`src/rtl/fifo_pkg.sv`:
```
// Shared defaults, pointer-width helper and the registered status-flag bundle for fifo_gen2.
package fifo_pkg;

   localparam int DEF_WIDTH = 8;
   localparam int DEF_DEPTH = 32;

   function automatic int ptr_w(input int depth);
      return (depth > 1) ? $clog2(depth) : 1;
   endfunction

   typedef struct packed {
      logic empty_n;
      logic full_n;
      logic almost_empty_n;
      logic almost_full_n;
      logic overflow;
      logic underflow;
   } flags_t;

endpackage

```
`src/rtl/fifo_ram.sv`:
```
// Simple dual-port storage: one write port, one registered read port, no reset.
// Read data lands one cycle after the address; the read register holds while re is low.
module fifo_ram #(
   parameter int WIDTH = 8,
   parameter int AW    = 5
) (
   input  logic             clk,
   input  logic             we,
   input  logic [AW-1:0]    waddr,
   input  logic [WIDTH-1:0] wdata,
   input  logic             re,
   input  logic [AW-1:0]    raddr,
   output logic [WIDTH-1:0] rdata
);

   logic [WIDTH-1:0] mem [0:(1<<AW)-1];

   // Read-before-write on an address collision: rdata gets the old word.
   always_ff @(posedge clk) begin
      if (we) mem[waddr] <= wdata;
      if (re) rdata <= mem[raddr];
   end

endmodule

```
`src/rtl/fifo_gen2.sv`:
```
// Synchronous FIFO with registered occupancy/flags, sticky error flags and optional first-word-fall-through.
// Read data one cycle after an accepted read (FWFT=0); refused reads/writes set sticky underflow/overflow.
module fifo_gen2
   import fifo_pkg::*;
#(
   parameter int WIDTH    = DEF_WIDTH,
   parameter int DEPTH    = DEF_DEPTH,
   parameter int AF_LEVEL = DEPTH - 4,
   parameter int AE_LEVEL = 4,
   parameter int FWFT     = 0
) (
   input  logic                   clk,
   input  logic                   rst,
   input  logic [WIDTH-1:0]       data_in,
   input  logic                   write,
   input  logic                   read,
   input  logic                   clear_err,
   output logic [WIDTH-1:0]       data_out,
   output logic [$clog2(DEPTH):0] use_dw,
   output logic                   empty_n,
   output logic                   full_n,
   output logic                   almost_empty_n,
   output logic                   almost_full_n,
   output logic                   overflow,
   output logic                   underflow
);

   localparam int          AW      = ptr_w(DEPTH);
   localparam bit          IS_FWFT = (FWFT != 0);
   localparam logic [AW:0] AE_L    = (AW+1)'(AE_LEVEL);
   localparam logic [AW:0] AF_L    = (AW+1)'(AF_LEVEL);
   localparam logic [AW:0] FULL_L  = (AW+1)'(DEPTH);
   localparam flags_t      FL_RST  = '{1'b0, 1'b1, 1'b0, 1'b1, 1'b0, 1'b0};

   if ((DEPTH & (DEPTH - 1)) != 0 || DEPTH < 4 || DEPTH > 1024) begin : g_bad_depth
      $error("fifo_gen2: DEPTH must be a power of two in 4..1024");
   end
   if (!(AE_LEVEL < AF_LEVEL && AF_LEVEL <= DEPTH)) begin : g_bad_levels
      $error("fifo_gen2: thresholds must satisfy AE_LEVEL < AF_LEVEL <= DEPTH");
   end
   if (WIDTH < 1 || WIDTH > 64) begin : g_bad_width
      $error("fifo_gen2: WIDTH must be in 1..64");
   end

   logic [AW-1:0]    wr_ptr, rd_ptr, ram_raddr;
   logic [AW:0]      use_next;
   logic             rd_acc, wr_acc, ram_we, ram_re;
   logic             out_zero, byp;
   logic [WIDTH-1:0] byp_dat, ram_q;
   flags_t           fl, fl_next;

   assign rd_acc = read & fl.empty_n;
   assign wr_acc = write & (fl.full_n | rd_acc);
   assign ram_we = wr_acc & ~rst;

   // FWFT keeps the read port pointed at the head, pre-fetching the next entry on a read.
   if (IS_FWFT) begin : g_fwft
      assign ram_raddr = rd_acc ? rd_ptr + AW'(1) : rd_ptr;
      assign ram_re    = 1'b1;
   end else begin : g_std
      assign ram_raddr = rd_ptr;
      assign ram_re    = rd_acc;
   end

   fifo_ram #(.WIDTH(WIDTH), .AW(AW)) u_ram (
      .clk   (clk),
      .we    (ram_we),
      .waddr (wr_ptr),
      .wdata (data_in),
      .re    (ram_re),
      .raddr (ram_raddr),
      .rdata (ram_q)
   );

   always_comb begin
      use_next = use_dw;
      fl_next  = '0;
      if (wr_acc && !rd_acc)      use_next = use_dw + (AW+1)'(1);
      else if (rd_acc && !wr_acc) use_next = use_dw - (AW+1)'(1);
      fl_next.empty_n        = (use_next != '0);
      fl_next.full_n         = (use_next != FULL_L);
      fl_next.almost_empty_n = (use_next > AE_L);
      fl_next.almost_full_n  = (use_next < AF_L);
      // A fresh error wins over a coincident clear.
      fl_next.overflow       = (write & ~wr_acc) | (fl.overflow & ~clear_err);
      fl_next.underflow      = (read & ~rd_acc) | (fl.underflow & ~clear_err);
   end

   always_ff @(posedge clk) begin
      if (rst) begin
         wr_ptr   <= '0;
         rd_ptr   <= '0;
         use_dw   <= '0;
         fl       <= FL_RST;
         out_zero <= 1'b1;
         byp      <= 1'b0;
         byp_dat  <= '0;
      end else begin
         if (wr_acc) wr_ptr <= wr_ptr + AW'(1);
         if (rd_acc) rd_ptr <= rd_ptr + AW'(1);
         use_dw  <= use_next;
         fl      <= fl_next;
         if (IS_FWFT ? wr_acc : rd_acc) out_zero <= 1'b0;
         // Word written to the address being fetched: forward it since the RAM returns the old word.
         byp     <= IS_FWFT && wr_acc && (wr_ptr == ram_raddr);
         byp_dat <= data_in;
      end
   end

   assign data_out       = out_zero ? '0 : (byp ? byp_dat : ram_q);
   assign empty_n        = fl.empty_n;
   assign full_n         = fl.full_n;
   assign almost_empty_n = fl.almost_empty_n;
   assign almost_full_n  = fl.almost_full_n;
   assign overflow       = fl.overflow;
   assign underflow      = fl.underflow;

endmodule

```
`config.mk`:
```
export PLATFORM = asap7
export DESIGN_NAME = fifo_gen2
export DESIGN_NICKNAME = d
export VERILOG_FILES = /design/src/rtl/fifo_pkg.sv /design/src/rtl/fifo_ram.sv /design/src/rtl/fifo_gen2.sv
export SDC_FILE = /design/constraint.sdc
export NUM_CORES = 1
export LEC_CHECK = 0
export BUFFER_PORTS_ARGS = -buffer_cell BUFx2_ASAP7_75t_R
export CAP_MARGIN = 15
export CORE_AREA = 2 2 20.9 21.1
export CORNER = BC
export CTS_CLUSTER_DIAMETER = 15
export DETAILED_ROUTE_END_ITERATION = 7
export DIE_AREA = 0 0 22.9 23.1
export GPL_TIMING_DRIVEN = 0
export PLACE_DENSITY = 0.78
export SLEW_MARGIN = 20
export SYNTH_ARGS = -nofsm -noshare
export SYNTH_HDL_FRONTEND = slang
export SYNTH_SLANG_ARGS = --single-unit
export TNS_END_PERCENT = 1
```
`constraint.sdc`:
```
# times in ps, capacitances in fF
create_clock -name clk -period 185 [get_ports clk]
set_input_delay 27.75 -clock clk [delete_from_list [all_inputs] [get_ports clk]]
set_output_delay 27.75 -clock clk [all_outputs]
set_load 3 [all_outputs]
```
# Word-level counts from Yosys, hierarchy flattened
# Memory sizes are Yosys's and may differ from the RTL's. A register that Yosys moved wholly into a read port is not among the register bits.
# Index checks and enable logic that the tools add are counted.
[word_totals] ff_bits=23 mem_bits_rw=256 input_bits=13 out_inout_bits=20 wordCells=42 mem_count=1
[classes] n_addsub=4 magnitude_cmp=2 eq_ne=1 mux=5 n_bitwise=14 reduce_logical=5
[mem_list] memory="u_ram.mem" depth=32 width=8 read_ports=1 rd_clocked_by_memory_dff=1 write_ports=1 line="fifo_ram.sv:16" source="logic [WIDTH-1:0] mem [0:(1<<AW)-1];"
[ops] operator="two-way mux 6 bit" n=2
[ops] operator="adder 5 x 1 -> 5 bit, second input constant" n=2
[ops] operator="two-way mux 8 bit" n=1
[ops] operator="bitwise AND 1 bit" n=7
[ops] operator="adder 6 x 1 -> 6 bit, second input constant" n=1
[ops] operator="greater-than comparator 6 x 3 -> 1 bit, second input constant" n=1
[ops] operator="< comparator 6 x 5 -> 1 bit, second input constant" n=1
[ops] operator="!= test 6 bit, second input constant" n=1
[ops] operator="nonzero test 6 bit" n=1
[ops] operator="subtractor 6 x 1 -> 6 bit, second input constant" n=1
[ops] operator="inverter 1 bit" n=4
[ops] operator="bitwise OR 1 bit" n=3
[ops] operator="logical AND 1 bit" n=2
[ops] operator="zero test 1 bit" n=2
[ops] operator="two-way mux 1 bit" n=2

# Longest topological paths before layout
# Gate-level depths: netlist of the first run.
[depth] ltp_word=8 ltp_mapped=9 ltp_nobuf=7

# By module
# Synthesis of the first run repeated with hierarchy kept, for this count alone.
[hier_totals] cells_unflattened=1527 hier_area_um2=194.453
[by_module_without_submodules] module="fifo_ram" n_inst=1 cells_each=1369 area_each_um2=175.514 seq_area_each_um2=76.982
[by_module_without_submodules] module="fifo_gen2" n_inst=1 cells_each=158 area_each_um2=18.939 seq_area_each_um2=6.707

# Worst setup path before layout of the first run
# OpenSTA, ideal clock, no wires.
[synth_timing] path_kind="register to register" start="register rd_ptr[1], in the netlist ram_raddr[1]" end="register u_ram.rdata[1] (read register of u_ram.mem)" setup_time_ps=10.1 arrival_ps=192.3 required_ps=174.9 path_slack_ps=-17.4 stages_incl_launch_ff=8 path_buffers=2 synth_period_minus_slack_ps=202.4 cell_sequence="DFFHQNx1 -> BUFx3 -> BUFx2 -> OA211x2 -> OR3x1 -> AND3x1 -> OR4x1 -> OA211x2"
[synth_lines] item="start, declared" line="fifo_gen2.sv:45" source="logic [AW-1:0] wr_ptr, rd_ptr, ram_raddr;"
[synth_lines] item="start signal, assigned" line="fifo_gen2.sv:100" source="if (rd_acc) rd_ptr <= rd_ptr + AW'(1);"
[synth_lines] item="end, declared" line="fifo_ram.sv:13" source="output logic [WIDTH-1:0] rdata"

==> results of run 1 <==
per-layer routing:
layer  global-route usage (%)  vias to the layer above
M3                       23.7                     1229
M7                          0                        -
M1                          -                     5370
M6                          0                        0
M5                       3.45                        0
M2                       27.6                     8110
M4                       3.91                      131
layout make-up:
type,instances,area [um^2],area share (%)
Timing Repair Buffer,84,7.60,3.35
Sequential cell,287,83.7,37.0
Clock buffer,56,7.96,3.52
Inverter,90,4.17,1.84
Buffer,131,18.5,8.18
Multi-Input combinational cell,1030,100,44.2
Tap cell,140,4.08,1.80
Clock inverter,1,0.321,0.142
synth_stat cells (4+ instances only):
| master | instances |
|---|---|
| AND2x2 | 112 |
| AND3x1 | 20 |
| AND4x1 | 7 |
| AO21x1 | 234 |
| AO221x1 | 6 |
| AO222x2 | 5 |
| AO22x1 | 5 |
| AO32x1 | 5 |
| AO33x2 | 5 |
| BUFx12f | 12 |
| BUFx2 | 71 |
| BUFx3 | 31 |
| BUFx6f | 18 |
| DFFHQNx1 | 287 |
| INVx1 | 85 |
| INVx2 | 4 |
| NAND2x1 | 190 |
| NOR2x1 | 151 |
| OA211x2 | 62 |
| OA21x2 | 117 |
| OAI21x1 | 8 |
| OR2x2 | 26 |
| OR3x1 | 27 |
| OR4x1 | 9 |
| OR5x2 | 4 |
| XNOR2x2 | 9 |
registers in the layout, indices dropped and copies added, names as in the netlist:
name            flops
empty_n             1
u_ram.mem         256
wr_ptr              5
ram_raddr           5
almost_full_n       1
overflow            1
full_n              1
out_zero            1
u_ram.rdata         8
almost_empty_n      1
underflow           1
use_dw              6
metrics by stage:
stage,area [um^2],worst slack [ps],power (mW)
final,226,-29.6,6.24
after global placement,207,-45.8,4.23
after detailed placement,207,-42.6,4.23
after global routing,226,-32.0,6.35
after CTS,224,-25.0,6.18
after floorplan,200,-13.5,3.98
timing repair:
item | 4_1_cts | 5_1_grt
resized for setup | 155 | 28
hold buffers | 25 | 2
hold endpoints to repair | 39 | 2
setup buffers | 13 | 8
pin swaps | 27 | 19
cloned | 3 | 2
setup endpoints to repair | 280 | 282
worst max-delay path, cell delays in order (launching register included):
cell,delay [ps]
DFFHQNx2,53
BUFx6f,21
AND2x2,24
BUFx6f,20
AO33x2,29
OR4x1,26
AND3x1,13
OA22x2,18
where the power goes:
| part | internal [mW] | switching, mW |
|---|---|---|
| combinational | 0.765 | 0.710 |
| clock | 1.05 | 0.867 |
| sequential | 2.69 | 0.165 |
| total | 4.50 | 1.74 |
cells by family after synthesis:
family / synth area share, %
DFF: 41.9
buffers and inverters: 8.99
xor gates and xnor gates: 0.723
and+or+nand+nor: 24.8
AOI/OAI and AO/OA: 23.6
worst max path at each step:
stage,startpoint,end,slack [ps],cells after the start
CTS,ram_raddr[1]$_SDFFE_PP0P_,u_ram.rdata[7]$_DFFE_PP_,-25,7
detailed placement,ram_raddr[0]$_SDFFE_PP0P_,u_ram.rdata[2]$_DFFE_PP_,-43,8
floorplan,wr_ptr[4]$_SDFFE_PP0P_,u_ram.mem[29][5]$_DFFE_PP_,-13,8
global placement,ram_raddr[0]$_SDFFE_PP0P_,u_ram.rdata[2]$_DFFE_PP_,-46,8
global route,ram_raddr[0]$_SDFFE_PP0P_,u_ram.rdata[4]$_DFFE_PP_,-32,9
finish,ram_raddr[1]$_SDFFE_PP0P_,u_ram.rdata[7]$_DFFE_PP_,-30,7
==> run_results.csv, run 1 <==
group,metric,value,unit
job,maxCapViolations,0,
detailed_routing,vias,14800,
sta,relSlewSlack,79.5,%
global_routing,grt_max_degree,12,
worst_setup_path,crit_fanout,10,
floorplanning,start_util,56.1,%
sta,hold_violations,0,
place,place_congestion,0.631,
outcome,violations,"negative setup slack",
pwr,vdd.ir_drop.worst,7.20,mV
logic_synthesis,synthArstFlopShare,0,%
detailed_routing,top_layer,"M5",
logic_synthesis,syn-mean-instance-area,0.130,um^2
worst_setup_path,rr_worst_depth,7,
worst_setup_path,worstPathArrival,283,ps
global_routing,grt.total_usage,12.1,%
logic_synthesis,synth_cells,1541,
detailed_routing,wirelength,5490,um
global_routing,grt_pass1_vias,12700,
worst_setup_path,ff2ff_setup_slack,-30,ps
logic_synthesis,ys_seq_elements,287,
worst_setup_path,crit_path_end_kind,"register",
worst_setup_path,reg2reg_to,"u_ram.rdata[7]$_DFFE_PP_",
detailed_routing,drt_iter0_markers,325,
finish,post-route-util,63.6,%
floorplanning,core,356,um^2
sta,finalCritPeriodShare,116,%
finish,drive_above_1_share,38.6,%
sta,fin_ws,-29.6,ps
hold_path,hp-start,"data_in[6]",
sta,rsz0062_at_grt,"true",
clock_tree,cts_made_buffers,35,
sta,slew_viol_final,0,
worst_setup_path,crit_type,"reg -> reg",
floorplanning,fp.dieArea,529,um^2
sta,hold_ws,2.63,ps
clock_tree,h-tree-depth,2,
clock_tree,cts_tree,"done",
finish,final_net_count,1672,
logic_synthesis,ys_warn_count,1,
detailed_routing,ant_nets,0,
floorplanning,die_w,22.9,um
pwr,leakage,172,nW
sta,skew,5.22,ps
logic_synthesis,synth_top_area_share,41.9,%
place,place.port_buffers,31,
outcome,outcome,"complete, but fails checks",
clock_tree,clkSinkCount,287,
hold_path,min_path_cells,4,
detailed_routing,via_per_inst,8.16,
logic_synthesis,ys_types,42,
hold_path,holdCritPathClass,"in -> reg",
detailed_routing,wl_m2,1920,um
finish,mostFrequentLayoutCells,"DFFHQNx1, AO21x1, NAND2x1, NOR2x1, OA21x2",
detailed_routing,wire_per_inst,3.02,um
clock_tree,worstSkewPairLatency,74,ps
logic_synthesis,ys_seq_area_share,41.9,%
finish,fillers,1827,
hold_path,holdPathEnd,"u_ram.mem[7][6]$_DFFE_PP_",
sta,fin_setup_tns,-2987,ps
logic_synthesis,netlist_area,200,um^2
sta,setup_viol_count_final,233,
sta,fin_crit,215,ps
detailed_routing,first_pass_iters,5,
finish,final_common_cell,"DFFHQNx1",
clock_tree,clock_path_buffers,3,
finish,synthToLayoutAreaGrowth,13.4,%
worst_setup_path,crit_required,254,ps
global_routing,grt_pass1_wl,7820,um
floorplanning,io_pins,33,
detailed_routing,drc,0,
detailed_routing,route.m4.wl,829,um
detailed_routing,dr_wl_m3,2550,um
logic_synthesis,synth-main-ff-cell,"DFFHQNx1",
worst_setup_path,start_kind,"register",
floorplanning,die_h,23.1,um
finish,stdcell_count,1819,
logic_synthesis,syn-num-nets,1554,
clock_tree,ctsRootBufferMaster,"BUFx4",
floorplanning,std_cell_rows,70,
place,dpl.hpwl,3790,um
global_routing,grt_overflow_total,0,
finish,diodes,0,
sta,fmax,4.66,GHz
place,dp.cells,1712,
logic_synthesis,netlist.top_cell.by_area,"DFFHQNx1",
sta,worstMarginPinSlew,65.7,ps
pwr,power.density,27600,nW/um^2
worst_setup_path,worstReg2RegStart,"ram_raddr[1]$_SDFFE_PP0P_",
clock_tree,clk_pin_slew_worst_paths,13,ps
logic_synthesis,synth_area_leaders,"DFFHQNx1, AO21x1, NAND2x1",
(Power assumes the default switching activity.)
==> inputs of run 2 (changes only) <==
BUFFER_PORTS_ARGS = -buffer_cell BUFx3_ASAP7_75t_R   (was -buffer_cell BUFx2_ASAP7_75t_R)
CAP_MARGIN = unset   (was 15)
CORE_AREA = 2 2 19.7 19.9   (was 2 2 20.9 21.1)
DIE_AREA = 0 0 21.7 21.9   (was 0 0 22.9 23.1)
PLACE_DENSITY = 0.84   (was 0.78)
clock period = 250 ps   (was 185 ps; I/O delays follow)
==> run 2 against run 1 <==
- the flow now finishes without violations
- worst setup slack better by 41 ps
- global-route usage is 0.88 points higher
- final area shrank 4.6%
- sequential share of layout area increased by 1.8 points
- die area down 10%
- via count fell by 0.11%
- clock skew about the same
- wire length down 3.6%
- clock power shrank 23%
- non-clock buffer count is 34 lower
- first-iteration DRC count increased by 12%
- critical path type unchanged
==> run_results.csv, run 2 (same netlist as run 1, synthesis figures left out) <==
group,metric,value,unit
outcome,outcome,"finished, final reports clean",
worst_setup_path,start_kind,"register",
worst_setup_path,crit_fanout,10,
sta,slew_viol_final,0,
floorplanning,die_w,21.7,um
job,maxCapViolations,0,
detailed_routing,via_per_inst,8.35,
worst_setup_path,endpoint,"u_ram.rdata[2]$_DFFE_PP_",
worst_setup_path,crit_top_cell,"BUFx2",
finish,synthToLayoutAreaGrowth,8.10,%
worst_setup_path,crit_path_end_kind,"register",
pwr,p_sw_share,27.3,%
pwr,power.density,21100,nW/um^2
finish,diodes,0,
clock_tree,h-tree-depth,2,
worst_setup_path,worstReg2RegStart,"ram_raddr[0]$_SDFFE_PP0P_",
worst_setup_path,reg2reg_to,"u_ram.rdata[2]$_DFFE_PP_",
global_routing,grt_max_degree,13,
finish,final_net_count,1637,
sta,finalCritPeriodShare,95.5,%
hold_path,holdCritPathClass,"in -> reg",
pwr,vdd.ir_drop.worst,4.86,mV
hold_path,min_path_cells,5,
worst_setup_path,slowest_stage,"DFFHQNx1",
detailed_routing,drt_iter0_markers,365,
worst_setup_path,ff2ff_setup_slack,11,ps
worst_setup_path,path_depth,8,
global_routing,grt_pass1_wl,7620,um
floorplanning,std_cell_rows,65,
sta,fmax,4.19,GHz
worst_setup_path,crit_required,311,ps
floorplanning,die_h,21.9,um
place,dp.cells,1702,
clock_tree,ctsResizeCount,0,
worst_setup_path,cpPeakStageDelay,37,ps
sta,skew,5.21,ps
pwr,leakage,156,nW
place,place.port_buffers,31,
finish,post-route-util,69.9,%
finish,fillers,1573,
pwr,p_int,3.32,mW
clock_tree,clock_path_buffers,3,
sta,fin_setup_tns,0,ps
detailed_routing,ant_nets,0,
pwr,power_frac_seq,46.1,%
detailed_routing,wire_per_inst,2.98,um
pwr,comb_power_share,21.7,%
global_routing,grt_overflow_total,0,
pwr,p_clk_share,32.2,%
worst_setup_path,critPathLaunch,"ram_raddr[0]$_SDFFE_PP0P_",
detailed_routing,first_pass_iters,4,
sta,rsz0062_at_grt,"false",
place,dpl.hpwl,3730,um
place,place_congestion,0.662,
clock_tree,postCtsSetupRepairBufs,0,
worst_setup_path,crit_type,"reg -> reg",
floorplanning,start_util,64.7,%
global_routing,grt_pass1_vias,12900,
clock_tree,clk_pin_slew_worst_paths,12,ps
sta,setup_viol_count_final,0,
finish,stdcell_count,1776,
clock_tree,clkSinkCount,287,
finish,largest_reg_flops,256,
worst_setup_path,worst-path-buf-inv,3,
pwr,p_switching,1.25,mW
detailed_routing,drc,0,
clock_tree,cts_tree,"done",
sta,hold_violations,0,
detailed_routing,wirelength,5300,um
worst_setup_path,crit_chain,"BUFx6f -> BUFx2 -> BUFx2 -> AND2x2 -> AO21x1 -> AO222x2 -> OA21x2 -> AOI21x1",
clock_tree,cts_made_buffers,34,
floorplanning,io_pins,33,
floorplanning,core,309,um^2
worst_setup_path,worstPathArrival,299,ps
finish,drive_above_1_share,36.1,%
global_routing,grt.total_usage,12.9,%
clock_tree,ctsRootBufferMaster,"BUFx4",
finish,final_common_cell,"DFFHQNx1",
sta,fin_crit,239,ps
worst_setup_path,rr_worst_depth,8,
detailed_routing,vias,14800,
sta,worstMarginPinSlew,68.5,ps
clock_tree,worstSkewPairLatency,72,ps
sta,relSlewSlack,78.6,%
finish,top_regs,"u_ram.mem x256, u_ram.rdata x8, use_dw x6",
finish,largest-register,"u_ram.mem",
floorplanning,fp.dieArea,475,um^2
finish,mostFrequentLayoutCells,"DFFHQNx1, AO21x1, NAND2x1, NOR2x1, OA21x2",
worst_setup_path,cpLargestDelayFamily,"buffers and inverters",
## run 2: timing repair
action                                  4_1_cts  5_1_grt
hold buffers                                 16        0
hold endpoints to repair                     23        0
endpoints found under the setup margin        0        0
## run 2: final cells by class
class                           count  area [um^2]  area share (%)
Clock inverter                      1       0.0729          0.0338
Multi-Input combinational cell   1030         98.1            45.4
Sequential cell                   287         83.7            38.8
Inverter                           90         4.05            1.88
Tap cell                          130         3.79            1.76
Buffer                            134         13.9            6.43
Timing Repair Buffer               47         3.88            1.80
Clock buffer                       57         8.44            3.91
## run 2: worst min path at each step
stage	startpoint	to
after floorplan	u_ram.mem[23][5]$_DFFE_PP_	u_ram.mem[23][5]$_DFFE_PP_
after global placement	u_ram.mem[23][6]$_DFFE_PP_	u_ram.mem[23][6]$_DFFE_PP_
after global routing	clear_err	overflow$_SDFF_PP0_
after CTS	clear_err	overflow$_SDFF_PP0_
after detailed placement	u_ram.mem[23][6]$_DFFE_PP_	u_ram.mem[23][6]$_DFFE_PP_
final	clear_err	overflow$_SDFF_PP0_
## run 2: stage by stage
step | worst slack [ps] | hold WS, ps | total power [mW] | area (um^2)
after floorplan | 40.8 | 33.4 | 2.93 | 200
after CTS | 15.1 | 2.90 | 4.54 | 216
after global routing | 10.6 | 3.41 | 4.64 | 216
final | 11.2 | 6.04 | 4.56 | 216
after global placement | 14.2 | 34.3 | 3.12 | 206
after detailed placement | 14.5 | 34.7 | 3.13 | 206
## run 2: layer usage
| metal | vias up | wire, um | GRT usage (%) |
|---|---|---|---|
| M6 | 4 | 13 | 0.0128 |
| M3 | 1423 | 2430 | 25.5 |
| M5 | 15 | 182 | 3.03 |
| M1 | 5302 | - | - |
| M4 | 180 | 926 | 4.90 |
| M2 | 7899 | 1740 | 29.4 |
| M7 | - | 9 | 0.202 |
## run 2: worst register-to-register path, stage delays in order (launching register included)
cell	delay [ps]
DFFHQNx1	37
BUFx6f	17
BUFx2	31
BUFx2	40
AND2x2	26
AO21x1	18
AO222x2	30
OA21x2	20
AOI21x1	10
## run 2: power by group through the flow
| stage | Combinational, mW | Sequential [mW] | Clock [mW] |
|---|---|---|---|
| CTS | 0.978 | 2.11 | 1.45 |
| detailed placement | 0.967 | 2.16 | 0 |
| finish | 0.991 | 2.11 | 1.47 |
| global route | 1.02 | 2.11 | 1.51 |
| global placement | 0.958 | 2.16 | 0 |
| floorplan | 0.791 | 2.14 | 0 |
==> inputs of run 3 (changes only) <==
CTS_CLUSTER_SIZE = 30   (was unset)
PLACE_DENSITY = unset   (was 0.84)
PLACE_DENSITY_LB_ADDON = 0.1   (was unset)
==> run 3 against run 2 <==
- clock power down 48%
- hold slack worse by 2.7 ps
- total power is 16% lower
- register-to-register slack got worse by 7 ps
- critical path type unchanged
- wire length fell by 1.2%
- core utilization shrank 1.9 points
- largest cell class unchanged
==> run_results.csv, run 3 (same netlist as run 1, synthesis figures left out) <==
group,metric,value,unit
outcome,outcome,"finished, final reports clean",
clock_tree,clock_path_buffers,3,
detailed_routing,ant_nets,0,
worst_setup_path,rr_worst_depth,8,
worst_setup_path,crit_required,315,ps
detailed_routing,via_per_inst,8.25,
global_routing,grt_pass1_vias,12200,
sta,worstMarginPinSlew,65.6,ps
worst_setup_path,worstPathArrival,311,ps
pwr,power.density,18300,nW/um^2
hold_path,holdCritPathClass,"in -> reg",
detailed_routing,wl_m2,1770,um
finish,drive_above_1_share,34.4,%
pwr,leakage,151,nW
place,place.port_buffers,31,
finish,largest_reg_flops,256,
floorplanning,core,309,um^2
detailed_routing,drc,0,
sta,fmax,4.06,GHz
worst_setup_path,reg2reg_to,"u_ram.rdata[2]$_DFFE_PP_",
detailed_routing,first_pass_iters,4,
detailed_routing,dr_wl_m3,2490,um
finish,final_net_count,1616,
global_routing,grt_max_degree,31,
place,place_congestion,0.626,
worst_setup_path,endpoint,"u_ram.rdata[2]$_DFFE_PP_",
sta,slew_viol_final,0,
sta,finalCritPeriodShare,98.5,%
detailed_routing,route.m4.wl,819,um
worst_setup_path,crit_type,"reg -> reg",
sta,rsz0062_at_grt,"false",
clock_tree,clkSinkCount,287,
floorplanning,std_cell_rows,65,
clock_tree,cts_hold_buf,16,
detailed_routing,drt_iter0_markers,400,
job,maxCapViolations,0,
floorplanning,fp.dieArea,475,um^2
sta,fin_setup_tns,0,ps
worst_setup_path,worstReg2RegStart,"ram_raddr[0]$_SDFFE_PP0P_",
finish,synthToLayoutAreaGrowth,5.11,%
worst_setup_path,critPathLaunch,"ram_raddr[0]$_SDFFE_PP0P_",
finish,final_common_cell,"DFFHQNx1",
finish,diodes,0,
sta,relSlewSlack,79.5,%
floorplanning,start_util,64.7,%
worst_setup_path,crit_path_end_kind,"register",
worst_setup_path,start_kind,"register",
finish,top_regs,"u_ram.mem x256, u_ram.rdata x8, use_dw x6",
global_routing,grt_overflow_total,0,
sta,setup_viol_count_final,0,
clock_tree,cts_tree,"done",
sta,skew,5.74,ps
floorplanning,die_h,21.9,um
worst_setup_path,crit_fanout,10,
clock_tree,clk_pin_slew_worst_paths,29,ps
floorplanning,die_w,21.7,um
floorplanning,io_pins,33,
clock_tree,cts_made_buffers,13,
finish,mostFrequentLayoutCells,"DFFHQNx1, AO21x1, NAND2x1, NOR2x1, OA21x2",
place,dpl.hpwl,3770,um
global_routing,grt.total_usage,12.8,%
clock_tree,ctsResizeCount,0,
sta,hold_ws,3.30,ps
worst_setup_path,ff2ff_setup_slack,4,ps
detailed_routing,wirelength,5230,um
finish,post-route-util,68.0,%
sta,hold_violations,0,
finish,largest-register,"u_ram.mem",
detailed_routing,vias,14300,
sta,fin_crit,246,ps
detailed_routing,wire_per_inst,3.02,um
clock_tree,ctsRootBufferMaster,"BUFx4",
clock_tree,postCtsSetupRepairBufs,0,
pwr,vdd.ir_drop.worst,6.34,mV
clock_tree,worstSkewPairLatency,75,ps
global_routing,grt_pass1_wl,7510,um
clock_tree,h-tree-depth,1,
## run 3: cell count changes in the layout (fill, tap and decap cells not counted)
cell	delta
BUFx4	-2
BUFx4f	-10
BUFx8	-20
CKINVDCx9p33	+1
BUFx2	-8
BUFx12	-4
## run 3: how the worst min path moves through the flow
stage,start,end,slack [ps],cells past startpoint
after floorplan,u_ram.mem[23][5]$_DFFE_PP_,u_ram.mem[23][5]$_DFFE_PP_,33,1
after global placement,u_ram.mem[23][6]$_DFFE_PP_,u_ram.mem[23][6]$_DFFE_PP_,34,1
after detailed placement,u_ram.mem[23][6]$_DFFE_PP_,u_ram.mem[23][6]$_DFFE_PP_,34,1
after CTS,clear_err,overflow$_SDFF_PP0_,1,5
after global routing,clear_err,overflow$_SDFF_PP0_,0.9,5
final,clear_err,overflow$_SDFF_PP0_,3,5
## run 3: final cells by class
type                       instances  area (um^2)
clock inverter                     2        0.481
fill                            1653         99.0
buffer                           134         13.9
multi-input combinational       1030         98.1
tap                              130         3.79
inverter                          90         4.05
timing repair buffer              47         3.88
clock buffer                      13         2.06
sequential                       287         83.7
## run 3: worst max-delay path, cell delays in order, from the launching register on
cell and delay, ps:
DFFHQNx1 42, BUFx6f 17, BUFx2 30, BUFx2 36, AND2x2 24, AO21x1 17, AO222x2 29, OA21x2 21
AOI21x1 10
## run 3: routing by layer
layer	GRT usage, %	part of all wire [%]	vias up
M6	0	0.057	0
M3	26.5	48	1139
M7	0	0	-
M4	4.69	16	116
M5	2.25	2.8	7
M1	-	-	5238
M2	28.6	34	7793
## run 3: report_power, final
| part | internal (mW) | switching, mW | leakage [nW] |
|---|---|---|---|
| Sequential | 1.97 | 0.117 | 39.0 |
| Clock | 0.223 | 0.538 | 1.96 |
| Combinational | 0.499 | 0.492 | 110 |
## run 3: through the flow
stage	instance area (um^2)	instances	total power, mW	setup slack, ps
final	210	1733	3.84	3.80
after global routing	210	1733	3.91	3.18
after CTS	210	1733	3.82	12.3
after detailed placement	206	1702	3.13	11.9
after global placement	206	1702	3.12	14.0
after floorplan	200	1541	2.93	40.8
